===== config.mk =====
export PLATFORM = asap7
export DESIGN_NAME = link_monitor
export DESIGN_NICKNAME = d
export VERILOG_FILES = /design/src/rtl/link_monitor_pkg.sv /design/src/rtl/sat_counter.sv /design/src/rtl/link_monitor.sv
export VERILOG_INCLUDE_DIRS = /design/src /design/src/rtl
export SDC_FILE = /design/constraint.sdc
export NUM_CORES = 1
export LEC_CHECK = 0
export BUFFER_PORTS_ARGS = -buffer_cell BUFx3_ASAP7_75t_R
export CORE_MARGIN = 1
export CORE_UTILIZATION = 55
export CORNER = TC
export CTS_CLUSTER_DIAMETER = 8
export DETAILED_ROUTE_END_ITERATION = 8
export PLACE_DENSITY = 0.85
export SYNTH_ARGS = -nofsm -noshare
export SYNTH_HDL_FRONTEND = slang
export SYNTH_HIERARCHICAL = 1
export SYNTH_MINIMUM_KEEP_SIZE = 0
export SYNTH_SLANG_ARGS = --single-unit

===== constraint.sdc =====
# times in ps, capacitances in fF
create_clock -name i_clk -period 370 [get_ports i_clk]
set_input_delay 55.5 -clock i_clk [delete_from_list [all_inputs] [get_ports i_clk]]
set_output_delay 55.5 -clock i_clk [all_outputs]
set_load 2 [all_outputs]

===== src/rtl/link_monitor_defs.vh =====
// State codes for the link monitor, shared with the status/register block.
`ifndef LINK_MONITOR_DEFS_VH
`define LINK_MONITOR_DEFS_VH

`define LM_STATE_W   2
`define LM_ST_DOWN    2'd0
`define LM_ST_QUALIFY 2'd1
`define LM_ST_UP      2'd2
`define LM_ST_HOLDOFF 2'd3

`endif


===== src/rtl/link_monitor_pkg.sv =====
// Shared types and helpers for the link monitor.
`include "link_monitor_defs.vh"

package link_monitor_pkg;

  localparam int LM_STATE_W = `LM_STATE_W;

  typedef enum logic [`LM_STATE_W-1:0] {
    ST_DOWN    = `LM_ST_DOWN,
    ST_QUALIFY = `LM_ST_QUALIFY,
    ST_UP      = `LM_ST_UP,
    ST_HOLDOFF = `LM_ST_HOLDOFF
  } lm_state_e;

  function automatic int lm_max(input int a, input int b);
    return (a > b) ? a : b;
  endfunction

endpackage


===== src/rtl/sat_counter.sv =====
// Saturating up-counter; a clear coinciding with an increment yields 1 so the event survives.
module sat_counter #(
  parameter int WIDTH = 8
) (
  input  logic             i_clk,
  input  logic             i_arst_n,
  input  logic             clr,
  input  logic             inc,
  output logic [WIDTH-1:0] cnt
);

  localparam logic [WIDTH-1:0] CNT_MAX = {WIDTH{1'b1}};

  logic [WIDTH-1:0] cnt_q;
  logic [WIDTH-1:0] cnt_d;

  always_comb begin
    cnt_d = cnt_q;
    if (clr) begin
      cnt_d = inc ? {{(WIDTH-1){1'b0}}, 1'b1} : '0;
    end else if (inc && (cnt_q != CNT_MAX)) begin
      cnt_d = cnt_q + 1'b1;
    end
  end

  always_ff @(posedge i_clk or negedge i_arst_n) begin
    if (!i_arst_n) begin
      cnt_q <= '0;
    end else begin
      cnt_q <= cnt_d;
    end
  end

  assign cnt = cnt_q;

endmodule


===== src/rtl/link_monitor.sv =====
// Link up/down qualification FSM with holdoff after loss and a saturating loss counter.
module link_monitor
  import link_monitor_pkg::*;
#(
  parameter int QUALIFY_CYCLES = 16,
  parameter int HOLDOFF_CYCLES = 64,
  parameter int CNT_WIDTH      = 8
) (
  input  logic                  i_clk,
  input  logic                  i_arst_n,
  input  logic                  i_filter,
  input  logic                  i_clr_cnt,
  output logic                  o_link_up,
  output logic                  o_rise,
  output logic                  o_fall,
  output logic [1:0]            o_state,
  output logic [CNT_WIDTH-1:0]  o_loss_cnt
);

  localparam int TMR_W = $clog2(lm_max(QUALIFY_CYCLES, HOLDOFF_CYCLES)) + 1;
  localparam logic [TMR_W-1:0] QUAL_LAST = TMR_W'(QUALIFY_CYCLES - 1);
  localparam logic [TMR_W-1:0] HOLD_LAST = TMR_W'(HOLDOFF_CYCLES - 1);

  lm_state_e        state_q, state_d;
  logic [TMR_W-1:0] timer_q, timer_d;
  logic             link_up_q, link_up_d;
  logic             rise_q, rise_d;
  logic             fall_q, fall_d;
  logic             loss_evt;

  always_comb begin
    state_d  = state_q;
    timer_d  = timer_q;
    loss_evt = 1'b0;
    unique case (state_q)
      ST_DOWN: begin
        if (i_filter) begin
          state_d = ST_QUALIFY;
          timer_d = '0;
        end
      end
      ST_QUALIFY: begin
        if (!i_filter) begin
          state_d = ST_DOWN;
          timer_d = '0;
        end else if (timer_q == QUAL_LAST) begin
          state_d = ST_UP;
          timer_d = '0;
        end else begin
          timer_d = timer_q + 1'b1;
        end
      end
      ST_UP: begin
        if (!i_filter) begin
          state_d  = ST_HOLDOFF;
          timer_d  = '0;
          loss_evt = 1'b1;
        end
      end
      ST_HOLDOFF: begin
        // Input is deliberately ignored here so a flapping link cannot re-qualify early.
        if (timer_q == HOLD_LAST) begin
          state_d = ST_DOWN;
          timer_d = '0;
        end else begin
          timer_d = timer_q + 1'b1;
        end
      end
      default: begin
        state_d = ST_DOWN;
        timer_d = '0;
      end
    endcase

    link_up_d = (state_d == ST_UP);
    rise_d    = (state_d == ST_UP) && (state_q != ST_UP);
    fall_d    = (state_q == ST_UP) && (state_d != ST_UP);
  end

  always_ff @(posedge i_clk or negedge i_arst_n) begin
    if (!i_arst_n) begin
      state_q   <= ST_DOWN;
      timer_q   <= '0;
      link_up_q <= 1'b0;
      rise_q    <= 1'b0;
      fall_q    <= 1'b0;
    end else begin
      state_q   <= state_d;
      timer_q   <= timer_d;
      link_up_q <= link_up_d;
      rise_q    <= rise_d;
      fall_q    <= fall_d;
    end
  end

  sat_counter #(
    .WIDTH(CNT_WIDTH)
  ) u_loss_cnt (
    .i_clk   (i_clk),
    .i_arst_n(i_arst_n),
    .clr     (i_clr_cnt),
    .inc     (loss_evt),
    .cnt     (o_loss_cnt)
  );

  assign o_link_up = link_up_q;
  assign o_rise    = rise_q;
  assign o_fall    = fall_q;
  assign o_state   = state_q;

endmodule


# [Word-level counts from Yosys, hierarchy flattened]
# Index checks and enable logic that the tools add are counted.
[totals] regBits=20 input_bits=4 output_inout_bits=13 wordCells=42
[classes] add_sub_neg=2 n_eq_ne=11 muxes=17 n_reduce_logical=6
[ops] operator="$mux 7" count=5
[ops] operator="$pmux 7 s4" count=1
[ops] operator="$mux 8" count=2
[ops] operator="$mux 2" count=5
[ops] operator="$add 8x1->8 const B" count=1
[ops] operator="$ne 2x2->1 const B" count=4
[ops] operator="$ne 8x8->1 const B" count=1
[ops] operator="$pmux 2 s4" count=1
[ops] operator="$add 7x1->7 const B" count=1
[ops] operator="$eq 7x4->1 const B" count=1
[ops] operator="$eq 7x6->1 const B" count=1
[ops] operator="$eq 2x2->1 const B" count=3
[ops] operator="$logic_and 1x1->1" count=3
[ops] operator="$mux 1" count=3
[ops] operator="$eq 2x1->1 const B" count=1
[ops] operator="$logic_not 2->1" count=1
[ops] operator="$reduce_and 2->1" count=1
[ops] operator="$reduce_bool 2->1" count=1

# [Depth between registers and ports, before layout]
# Gate-level depths: netlist (run 1).
[depth] word_depth=6 ltp_mapped=7 mapped_depth_nobuf=6

# [Modules after synthesis]
# The synthesis (run 1) kept the hierarchy.
[by_module_without_submodules] mod="link_monitor" instances=1 cells_per_inst=76 area_per_inst_um2=10.498
[by_module_without_submodules] mod="sat_counter" instances=1 cells_per_inst=49 area_per_inst_um2=6.532

# [Worst setup path after synthesis (run 1)]
# No wires, ideal clock.
[synth_timing] path_kind="register -> register" startpoint="reg state_q[0] (netlist: o_state[0])" endpoint="reg u_loss_cnt.cnt_q[6] (netlist: u_loss_cnt/cnt[6])" t_arrival_ps=258.3 slack_ps=104.0 path_stages_with_launch=7 n_path_buf=1 synth_period_minus_slack_ps=266.0 path_cell_list="DFFASRHQNx1 BUFx2 AND3x1 INVx1 OR2x6 OR4x1 AND3x2"
[synth_between] elab_chain_cells=4
[synth_lines] item="from (decl)" line="link_monitor.sv:24" source="lm_state_e state_q, state_d;"
[synth_lines] item="from (signal assigned)" line="link_monitor.sv:88" source="state_q <= state_d;"
[synth_lines] item="$eq 2x2->1" line="link_monitor.sv:35" source="unique case (state_q)"
[synth_lines] item="$mux 1" line="link_monitor.sv:35"
[synth_lines] item="$logic_and 1x1->1" line="sat_counter.sv:21" source="end else if (inc && (cnt_q != CNT_MAX)) begin"
[synth_lines] item="$reduce_bool 2->1 (no line)"
[synth_lines] item="to (signal assigned)" line="sat_counter.sv:30" source="cnt_q <= cnt_d;"
[synth_lines] item="to (decl)" line="sat_counter.sv:14" source="logic [WIDTH-1:0] cnt_q;"
# No other way between the ends.
# A chain may end at the register's enable or synchronous reset.

# [Final worst setup path (run 1)]
[layout_timing] startpoint="reg state_q[1] (netlist: o_state[1])" endpoint="reg u_loss_cnt.cnt_q[6] (netlist: u_loss_cnt/cnt[6])"
# The elaborated chain is that of the path after synthesis.

==> results of run 1 <==
## power groups by stage
stage / Clock [W] / Sequential, W / Combinational [W]
final: 0.0000263 / 0.0000560 / 0.0000473
after floorplan: 0 / 0.0000542 / 0.0000395
after CTS: 0.0000266 / 0.0000558 / 0.0000471
after global placement: 0 / 0.0000568 / 0.0000462
after detailed placement: 0 / 0.0000574 / 0.0000467
after global routing: 0.0000284 / 0.0000564 / 0.0000490
## worst reg2reg max path: cells and delay by family (launching register included)
kind / cells / stage delay [ps]
and+or+nand+nor: 4 / 137
DFF: 1 / 89
buffers and inverters: 2 / 62
## through the flow
step | hold slack [ps] | instances
2_1_floorplan | 34.34 | 143
3_3_place_gp | 61.89 | 197
6_report | 6.346 | 200
5_1_grt | 4.838 | 200
3_5_place_dp | 62.07 | 197
4_1_cts | 7.158 | 200
## sequential cells by signal (all words and copies together) (netlist names)
| signal | flops |
|---|---|
| u_loss_cnt/cnt | 8 |
| timer_q | 7 |
| o_state | 2 |
| o_fall | 1 |
| o_link_up | 1 |
| o_rise | 1 |
## area by class of cell
cell class	instances	area, µm²
Tap cell	40	1.166
Timing Repair Buffer	17	1.487
Fill cell	160	9.273
Inverter	22	0.9769
Multi-Input combinational cell	78	8.165
Sequential cell	20	7.582
Tie cell	20	0.8748
Clock buffer	3	0.2187
## Yosys cell counts, types with 2 or more instances
master and number:
AO21x1 7, INVx1 21, DFFASRHQNx1 20, OA211x2 6, NAND2x1 7, OAI21x1 5, BUFx2 3, AOI21x1 2
OR4x2 2, OR2x2 7, AND2x2 4, OR3x1 8, NOR2x1 2, AND3x1 7, OR4x1 5, OA21x2 6
TIEHIx1 2
## worst paths after layout
path                       cells after the start                          start                             to  slack (ps)
max                                            6           o_state[1]$_DFF_PN0_  u_loss_cnt/cnt[6]$_DFFE_PN0P_          81
min                                            1                       i_arst_n         timer_q[5]$_DFFE_PN0P_           6
max reg2reg                                    6           o_state[1]$_DFF_PN0_  u_loss_cnt/cnt[6]$_DFFE_PN0P_          81
min reg2reg                                    1  u_loss_cnt/cnt[7]$_DFFE_PN0P_  u_loss_cnt/cnt[7]$_DFFE_PN0P_          62
max in group asynchronous                      1                       i_arst_n  u_loss_cnt/cnt[6]$_DFFE_PN0P_         344
min in group i_clk                             2                      i_clr_cnt  u_loss_cnt/cnt[7]$_DFFE_PN0P_          15
## metal layers
metal	part of all wire, %	wire length, µm
M4	7.8	23
M7	0	0
M6	0	0
M2	36	108
M5	3.0	9
M3	52	154
## kinds of logic (layout without fill, tap and decap cells)
group / after synthesis / after routing
xor gates and xnor gates: 2 / 2
DFF: 20 / 20
and+or+nand+nor: 47 / 47
other: 2 / 20
buffers and inverters: 25 / 42
AOI/OAI and AO/OA: 29 / 29
==> run_results.csv, run 1 <==
group,metric,value,unit
grt,grt_max_degree,21,
yosys,synth-simple-area-share,26.97,%
yosys,synth_comb_area_leader,"simple AND/OR/NAND/NOR gates",
grt,grt.busiest_layer,"M2",
placed_design,place_ws,84.17,ps
yosys,synth-xor-area-share,1.969,%
pwr,peakVddDrop,4012,µV
sta,clock_skew,3.671,ps
sta,fin_ws,80.55,ps
worst_setup_path,path_max_fanout,8,
floorplan,ios,17,
cts,insertion_delay,45,ps
yosys,synth_sequential_area_ratio,44.52,%
placed_design,dp_hpwl,238.4,µm
sta,fin_crit,289.4,ps
yosys,avgSynthCellArea,0.1362,µm²
placed_design,place_congestion,0.4977,
cells_and_area,design_area,20.47,µm²
sta,rsz0062_at_grt,"no",
cts,cts_hold_buf,0,
sta,hold_viol,0,
hold_path,worstHoldPathType,"input port to async pin",
routing,routed_via_density,6.130,
floorplan,die_w,7.564,µm
yosys,synth_compound_area_share,19.01,%
worst_setup_path,endpoint_kind,"register",
yosys,synth_cell_types,28,
sta,slew_headroom,77.37,%
routing,totalWireLength,296,µm
yosys,synth_flop_cell,"DFFASRHQNx1",
yosys,yosysWarnings,33,
cells_and_area,area_growth,20.21,%
pwr,power.leakage,15.64,nW
floorplan,coreArea,29.74,µm²
pwr,powerDensity,6334,nW/µm²
cts,cts_resized,0,
cells_and_area,post-route-util,68.82,%
grt,use_m2,14.24,%
cells_and_area,final_common_cell,"INVx1",
floorplan,die_y,7.564,µm
sta,report.final.slew_viol_count,0,
yosys,synthArstFlopShare,100.0,%
worst_setup_path,worstPathRequired,414,ps
pwr,power.share.switching,39.50,%
run,drv_cap,0,
cts,cts.path.max_buffers,2,
routing,drc,0,
worst_setup_path,crit_path_start_kind,"register",
placed_design,port_buffers,16,
worst_setup_path,cp_data_arrival_time,333,ps
pwr,comb_power_share,36.5,%
worst_setup_path,path_buf_inv,2,
grt,grt_pass1_wl,506,µm
yosys,yosysTopAreaCell,"DFFASRHQNx1",
cts,root_buffer,"BUFx2",
cells_and_area,drive_gt1_share,32.50,%
routing,drt-initial-drc-count,45,
sta,period_share,78.23,%
grt,grtUsagem4,1.711,%
worst_setup_path,critical_path_class,"register to register",
worst_setup_path,cp_slowest_stage_delay,89,ps
floorplan,initial_utilization,57.25,%
cts,cts_tree,"built",
cells_and_area,final_cell_mix,"INVx1 (21), DFFASRHQNx1 (20), TIEHIx1 (20)",
sta,max_freq,3455,MHz
pwr,clockPowerShare,20.3,%
yosys,synthAdderAreaFrac,0,%
sta,setup_tns,0,ps
cts,clk_transition_reported_paths,31,ps
cells_and_area,num_antenna_cells,0,
outcome,status,"finished, final reports clean",
grt,use_m3,14.01,%
worst_setup_path,worst_path_max_delay_cell,"DFFASRHQNx1",
pwr,intPower,0.00007843,W
routing,num_vias,1226,
yosys,synthCells,125,
sta,setup_viol,0,
cts,numCtsBuffers,3,
yosys,synth.top_cell.area_share,44.52,%
pwr,p_seq_share,43.2,%
pwr,power.switching,0.00005122,W
worst_setup_path,path_cells,"INVx2, AND3x1, INVx1, OR2x6, OR4x1, AND3x2",
routing,postRouteAntennaNets,0,
worst_setup_path,path_delay_family,"simple AND/OR/NAND/NOR gates",
sta,worst_pin_slew,72.40,ps
grt,grt-ovfl-total,0,
floorplan,rows,20,
grt,grt_pass1_vias,1150,
routing,firstDrtPassIters,2,
cts,cts.sinks,20,
yosys,synth_area,17.03,µm²
yosys,synth_area_leaders,"DFFASRHQNx1 (45%), INVx1 (5.4%), OA211x2 (4.1%), OR3x1 (4.1%), AND3x1 (3.6%)",
cts,cts_setup_buffers,0,
placed_design,dpl_cell_area,20.25,µm²
yosys,ys_ff_latch,20,
pwr,finalPower,0.0001297,W
routing,wire_per_inst,1.480,µm
floorplan,dieArea,57.21,µm²
cts,h-tree-depth,1,
grt,grt.total_usage,6.640,%
cells_and_area,nets,166,
No activity file was read; power rests on OpenSTA's default activity.
==> run 2: changes to the inputs <==
--- a/config.mk
+++ b/config.mk
@@ -8,11 +8,11 @@
 export LEC_CHECK = 0
 export BUFFER_PORTS_ARGS = -buffer_cell BUFx3_ASAP7_75t_R
 export CORE_MARGIN = 1
-export CORE_UTILIZATION = 55
+export CORE_UTILIZATION = 51
 export CORNER = TC
 export CTS_CLUSTER_DIAMETER = 8
 export DETAILED_ROUTE_END_ITERATION = 8
-export PLACE_DENSITY = 0.85
+export PLACE_DENSITY = 0.83
 export SYNTH_ARGS = -nofsm -noshare
 export SYNTH_HDL_FRONTEND = slang
 export SYNTH_HIERARCHICAL = 1
==> constraint.sdc (replaced) <==
# times in ps, capacitances in fF
create_clock -name i_clk -period 234 [get_ports i_clk]
set_input_delay 35.1 -clock i_clk [delete_from_list [all_inputs] [get_ports i_clk]]
set_output_delay 35.1 -clock i_clk [all_outputs]
set_load 2 [all_outputs]
==> run_results.csv, run 2 (synthesized netlist as in run 1, its figures left out) <==
group,metric,value,unit
worst_setup_path,path_max_fanout,5,
sta,report.final.slew_viol_count,0,
cells_and_area,final_cell_mix,"BUFx3 (34), DFFASRHQNx1 (20), TIEHIx1 (20)",
placed_design,dp_hpwl,250.5,µm
run,drv_cap,0,
sta,slew_headroom,79.29,%
worst_setup_path,rr_worst_depth,4,
sta,whs,5.537,ps
cts,numCtsBuffers,3,
cells_and_area,area_growth,32.37,%
cts,root_buffer,"BUFx2",
routing,firstDrtPassIters,4,
cells_and_area,nets,187,
cells_and_area,final_common_cell,"BUFx3",
floorplan,ios,17,
worst_setup_path,critical_path_class,"register to register",
sta,worst_pin_slew,66.27,ps
worst_setup_path,crit_path_start_kind,"register",
outcome,status,"complete, but fails checks",
grt,grt_max_degree,14,
hold_path,worstHoldPathType,"input port to register",
floorplan,die_w,7.778,µm
pwr,powerDensity,10400,nW/µm²
floorplan,coreArea,32.46,µm²
cts,cts_tree,"built",
grt,grt-ovfl-total,0,
cells_and_area,largest_register_ffs,8,
routing,drt-initial-drc-count,36,
routing,postRouteAntennaNets,0,
sta,hold_viol,0,
sta,period_share,101.1,%
cts,insertion_delay,48,ps
sta,rsz0062_at_grt,"yes",
cts,cts.sinks,20,
pwr,peakVddDrop,7168,µV
cells_and_area,layoutNonFillerInstCount,224,
routing,totalWireLength,317,µm
sta,setup_viol,2,
placed_design,dpl_cell_area,21.77,µm²
floorplan,die_y,7.778,µm
cts,cts.path.max_buffers,2,
sta,clock_skew,5.078,ps
worst_setup_path,cp_data_arrival_time,280,ps
routing,routed_via_density,5.884,
placed_design,port_buffers,16,
floorplan,dieArea,60.50,µm²
cells_and_area,design_area,22.54,µm²
cells_and_area,drive_gt1_share,42.31,%
outcome,violations,"negative setup slack",
routing,wire_per_inst,1.415,µm
grt,grt.total_usage,6.916,%
worst_setup_path,endpoint_kind,"register",
floorplan,initial_utilization,52.47,%
placed_design,dp_cells,214,
worst_setup_path,worstPathRequired,278,ps
cts,h-tree-depth,1,
floorplan,rows,21,
sta,max_freq,4229,MHz
routing,drc,0,
placed_design,place_ws,5.509,ps
sta,fin_crit,236.5,ps
placed_design,place_congestion,0.4984,
cts,clk_transition_reported_paths,38,ps
pwr,power.leakage,19.35,nW
grt,grt_pass1_vias,1267,
sta,fin_ws,-2.479,ps
grt,grt_pass1_wl,539,µm
hold_path,hold-path-cell-count,3,
cells_and_area,num_antenna_cells,0,
routing,num_vias,1318,
## run 2: cell types whose count changed in the layout (fill, tap and decap cells not counted), sizes merged
cell,change
INV,+1
BUF,+21
## run 2: path summary, 6_finish.rpt
kind / slack [ps] / to / start
setup / recovery: -2 / timer_q[3]$_DFFE_PN0P_ / timer_q[1]$_DFFE_PN0P_
hold / removal: 6 / u_loss_cnt/cnt[7]$_DFFE_PN0P_ / i_clr_cnt
setup reg to reg: -2 / timer_q[3]$_DFFE_PN0P_ / timer_q[1]$_DFFE_PN0P_
hold reg to reg: 60 / u_loss_cnt/cnt[7]$_DFFE_PN0P_ / u_loss_cnt/cnt[7]$_DFFE_PN0P_
max in group asynchronous: 169 / o_fall$_DFF_PN0_ / i_arst_n
min in group asynchronous: 6 / timer_q[3]$_DFFE_PN0P_ / i_arst_n
## run 2: final cells by class
cell class / count / area, µm²
clock buffer: 3 / 0.2187
clock inverter: 1 / 0.07290
fill: 173 / 9.914
inverter: 22 / 1.021
multi-input combinational: 78 / 8.281
sequential: 20 / 7.582
tap: 42 / 1.225
tie: 20 / 0.8748
timing repair buffer: 38 / 3.266
## run 2: per-layer routing
layer	GRT usage (%)	wire length, µm	share of wire, %
M6	0	0	0
M3	14.76	159	50
M4	1.681	34	11
M2	14.56	109	34
M5	2.834	14	4.4
M7	0	0	0
## run 2: critical path: stages, from the launching register on
cell and delay, ps:
DFFASRHQNx1 67, OR4x2 56, OR4x1 39, OA211x2 34, OA211x2 36
## run 2: power breakdown
part           leakage (nW)  switching [W]  internal [W]
logic                  16.2      0.0000519     0.0000552
registers              2.87     0.00000614     0.0000728
clock network         0.281      0.0000331     0.0000151
total                  19.3      0.0000911      0.000143
## run 2: timing repair
item,4_1_cts,5_1_grt
setup endpoints to repair,1,3
pin swaps,1,1
setup buffers,1,1
hold buffers,4,0
hold endpoints to repair,22,0
resized for setup,0,1
## run 2: metrics by stage
step                utilization (%)  setup TNS [ps]  total power, W
finish                        69.45          -2.857       0.0002343
global route                  69.45          -9.580       0.0002429
CTS                           69.14          -1.600       0.0002304
detailed placement            67.07               0       0.0001783
global placement              67.07               0       0.0001770
floorplan                         -          -27.67       0.0001530
==> run 3: changes to the inputs <==
--- a/config.mk
+++ b/config.mk
@@ -7,12 +7,12 @@
 export NUM_CORES = 1
 export LEC_CHECK = 0
 export BUFFER_PORTS_ARGS = -buffer_cell BUFx3_ASAP7_75t_R
-export CORE_MARGIN = 1
 export CORE_UTILIZATION = 51
 export CORNER = TC
 export CTS_CLUSTER_DIAMETER = 8
 export DETAILED_ROUTE_END_ITERATION = 8
 export PLACE_DENSITY = 0.83
+export SETUP_SLACK_MARGIN = 10.0
 export SYNTH_ARGS = -nofsm -noshare
 export SYNTH_HDL_FRONTEND = slang
 export SYNTH_HIERARCHICAL = 1
==> run_results.csv, run 3 (synthesized netlist as in run 1, its figures left out) <==
group,metric,value,unit
outcome,status,"complete, but fails checks",
outcome,violations,"negative setup slack",
pwr,powerDensity,10160,nW/µm²
cells_and_area,drive_gt1_share,42.62,%
floorplan,die_w,7.778,µm
cts,cts.path.max_buffers,2,
sta,setup_viol,3,
routing,postRouteAntennaNets,0,
floorplan,dieArea,60.50,µm²
placed_design,port_buffers,16,
routing,drt-initial-drc-count,49,
cells_and_area,nets,188,
grt,grt.busiest_layer,"M2",
cts,cts_tree,"built",
cells_and_area,final_cell_mix,"BUFx3 (33), DFFASRHQNx1 (20), TIEHIx1 (20)",
sta,max_freq,4250,MHz
worst_setup_path,worstPathRequired,278,ps
sta,rsz0062_at_grt,"yes",
worst_setup_path,path_buf_inv,0,
worst_setup_path,critPathMostFrequentCell,"OA211x2",
worst_setup_path,worst_path_max_delay_cell,"DFFASRHQNx1",
worst_setup_path,rr_worst_depth,4,
sta,clock_skew,4.317,ps
routing,firstDrtPassIters,3,
floorplan,coreArea,32.46,µm²
routing,dr_wl_m3,158,µm
routing,totalWireLength,315,µm
worst_setup_path,r2r-end,"timer_q[2]$_DFFE_PN0P_",
sta,fin_crit,235.3,ps
sta,worst_pin_slew,65.19,ps
placed_design,dp_hpwl,238.6,µm
cells_and_area,final_common_cell,"BUFx3",
grt,grt.total_usage,7.076,%
sta,hold_viol,0,
grt,use_m2,15.67,%
hold_path,hp-start,"i_clr_cnt",
grt,use_m3,14.55,%
sta,report.final.slew_viol_count,0,
sta,whs,7.030,ps
routing,wl_m4,32,µm
pwr,power.leakage,20.52,nW
grt,grt-ovfl-total,0,
sta,slew_headroom,79.63,%
worst_setup_path,endpoint_kind,"register",
grt,grt_max_degree,21,
grt,grt_pass1_wl,552,µm
grt,grtUsagem4,1.961,%
worst_setup_path,crit_path_start_kind,"register",
grt,grt_pass1_vias,1272,
routing,wire_per_inst,1.400,µm
floorplan,die_y,7.778,µm
floorplan,rows,21,
hold_path,whs_endpoint,"u_loss_cnt/cnt[7]$_DFFE_PN0P_",
cts,h-tree-depth,1,
floorplan,ios,17,
run,drv_cap,0,
cts,insertion_delay,47,ps
worst_setup_path,rrSetupSlack,-1,ps
cells_and_area,num_antenna_cells,0,
worst_setup_path,rr_startpoint,"o_state[1]$_DFF_PN0_",
placed_design,place_ws,0.4877,ps
sta,period_share,100.6,%
routing,num_vias,1343,
cts,numCtsBuffers,3,
cells_and_area,post-route-util,70.53,%
placed_design,place_congestion,0.4920,
routing,wl_m2,114,µm
worst_setup_path,cp_data_arrival_time,279,ps
hold_path,hold-path-cell-count,3,
cells_and_area,largest_register_ffs,8,
cts,clk_transition_reported_paths,34,ps
hold_path,worstHoldPathType,"input port to register",
routing,routed_via_density,5.969,
worst_setup_path,path_max_fanout,5,
worst_setup_path,cp_slowest_stage_delay,88,ps
cts,cts.sinks,20,
sta,fin_ws,-1.302,ps
pwr,peakVddDrop,7626,µV
worst_setup_path,path_delay_family,"flip-flops",
worst_setup_path,critical_path_class,"register to register",
cells_and_area,area_growth,34.42,%
worst_setup_path,path_cells,"XOR2x2, OR2x2, OA211x2, OA211x2",
cts,root_buffer,"BUFx2",
floorplan,initial_utilization,52.47,%
routing,drc,0,
[run 3: cell types whose count changed in the layout (fill, tap and decap cells not counted)]
cell / before / now
BUFx8: 0 / 1
INVx2: 2 / 1
BUFx6f: 0 / 2
INVx3: 2 / 0
BUFx3: 34 / 33
INVx4: 0 / 2
[run 3: worst max path at each step]
| stage | from | end | slack (ps) | cells after the start |
|---|---|---|---|---|
| after floorplan | timer_q[0]$_DFFE_PN0P_ | timer_q[2]$_DFFE_PN0P_ | -14 | 4 |
| after detailed placement | o_state[1]$_DFF_PN0_ | timer_q[3]$_DFFE_PN0P_ | 0.5 | 4 |
| after CTS | o_state[1]$_DFF_PN0_ | timer_q[2]$_DFFE_PN0P_ | -0.03 | 4 |
| after global routing | o_state[1]$_DFF_PN0_ | timer_q[3]$_DFFE_PN0P_ | -8 | 4 |
| final | o_state[1]$_DFF_PN0_ | timer_q[2]$_DFFE_PN0P_ | -1 | 4 |
| after global placement | timer_q[0]$_DFFE_PN0P_ | timer_q[2]$_DFFE_PN0P_ | 4 | 4 |
[run 3: layout make-up]
cell class	count	area (µm²)
Clock buffer	4	0.3937
Fill cell	172	9.564
Inverter	22	1.064
Multi-Input combinational cell	78	8.281
Sequential cell	20	7.582
Tap cell	42	1.225
Tie cell	20	0.8748
Timing Repair Buffer	39	3.470
[run 3: repair_timing]
action | CTS | global route
cloned | 0 | 0
gates resized for setup | 4 | 1
pin swaps | 4 | 3
setup buffers | 2 | 1
hold buffers | 4 | 0
hold endpoints to repair | 21 | 0
setup endpoints to repair | 12 | 13
[run 3: stage by stage]
stage	setup TNS, ps	area (µm²)	power, W	std cells
finish	-3.702	22.89	0.0002326	225
floorplan	-27.67	18.09	0.0001529	143
global placement	0	21.81	0.0001726	214
CTS	-0.02945	22.79	0.0002318	224
global route	-28.80	22.89	0.0002415	225
detailed placement	0	21.81	0.0001734	214
[run 3: worst reg2reg max path, stage by stage, from the launching register on]
cell         delay, ps
DFFASRHQNx1         88
XOR2x2              44
OR2x2               27
OA211x2             38
OA211x2             36
[run 3: power by group]
group | total, W | switching, W | internal [W] | leakage (nW)
clock network | 0.0000588 | 0.0000313 | 0.0000276 | 0.443
registers | 0.0000795 | 0.00000660 | 0.0000729 | 2.87
logic | 0.0000943 | 0.0000485 | 0.0000457 | 17.2
[run 3: per-layer routing]
layer / part of all wire, % / up-vias
M1: - / 518
M2: 36 / 718
M3: 50 / 93
M4: 10 / 14
M5: 3.2 / 0
M6: 0 / 0
M7: 0 / -
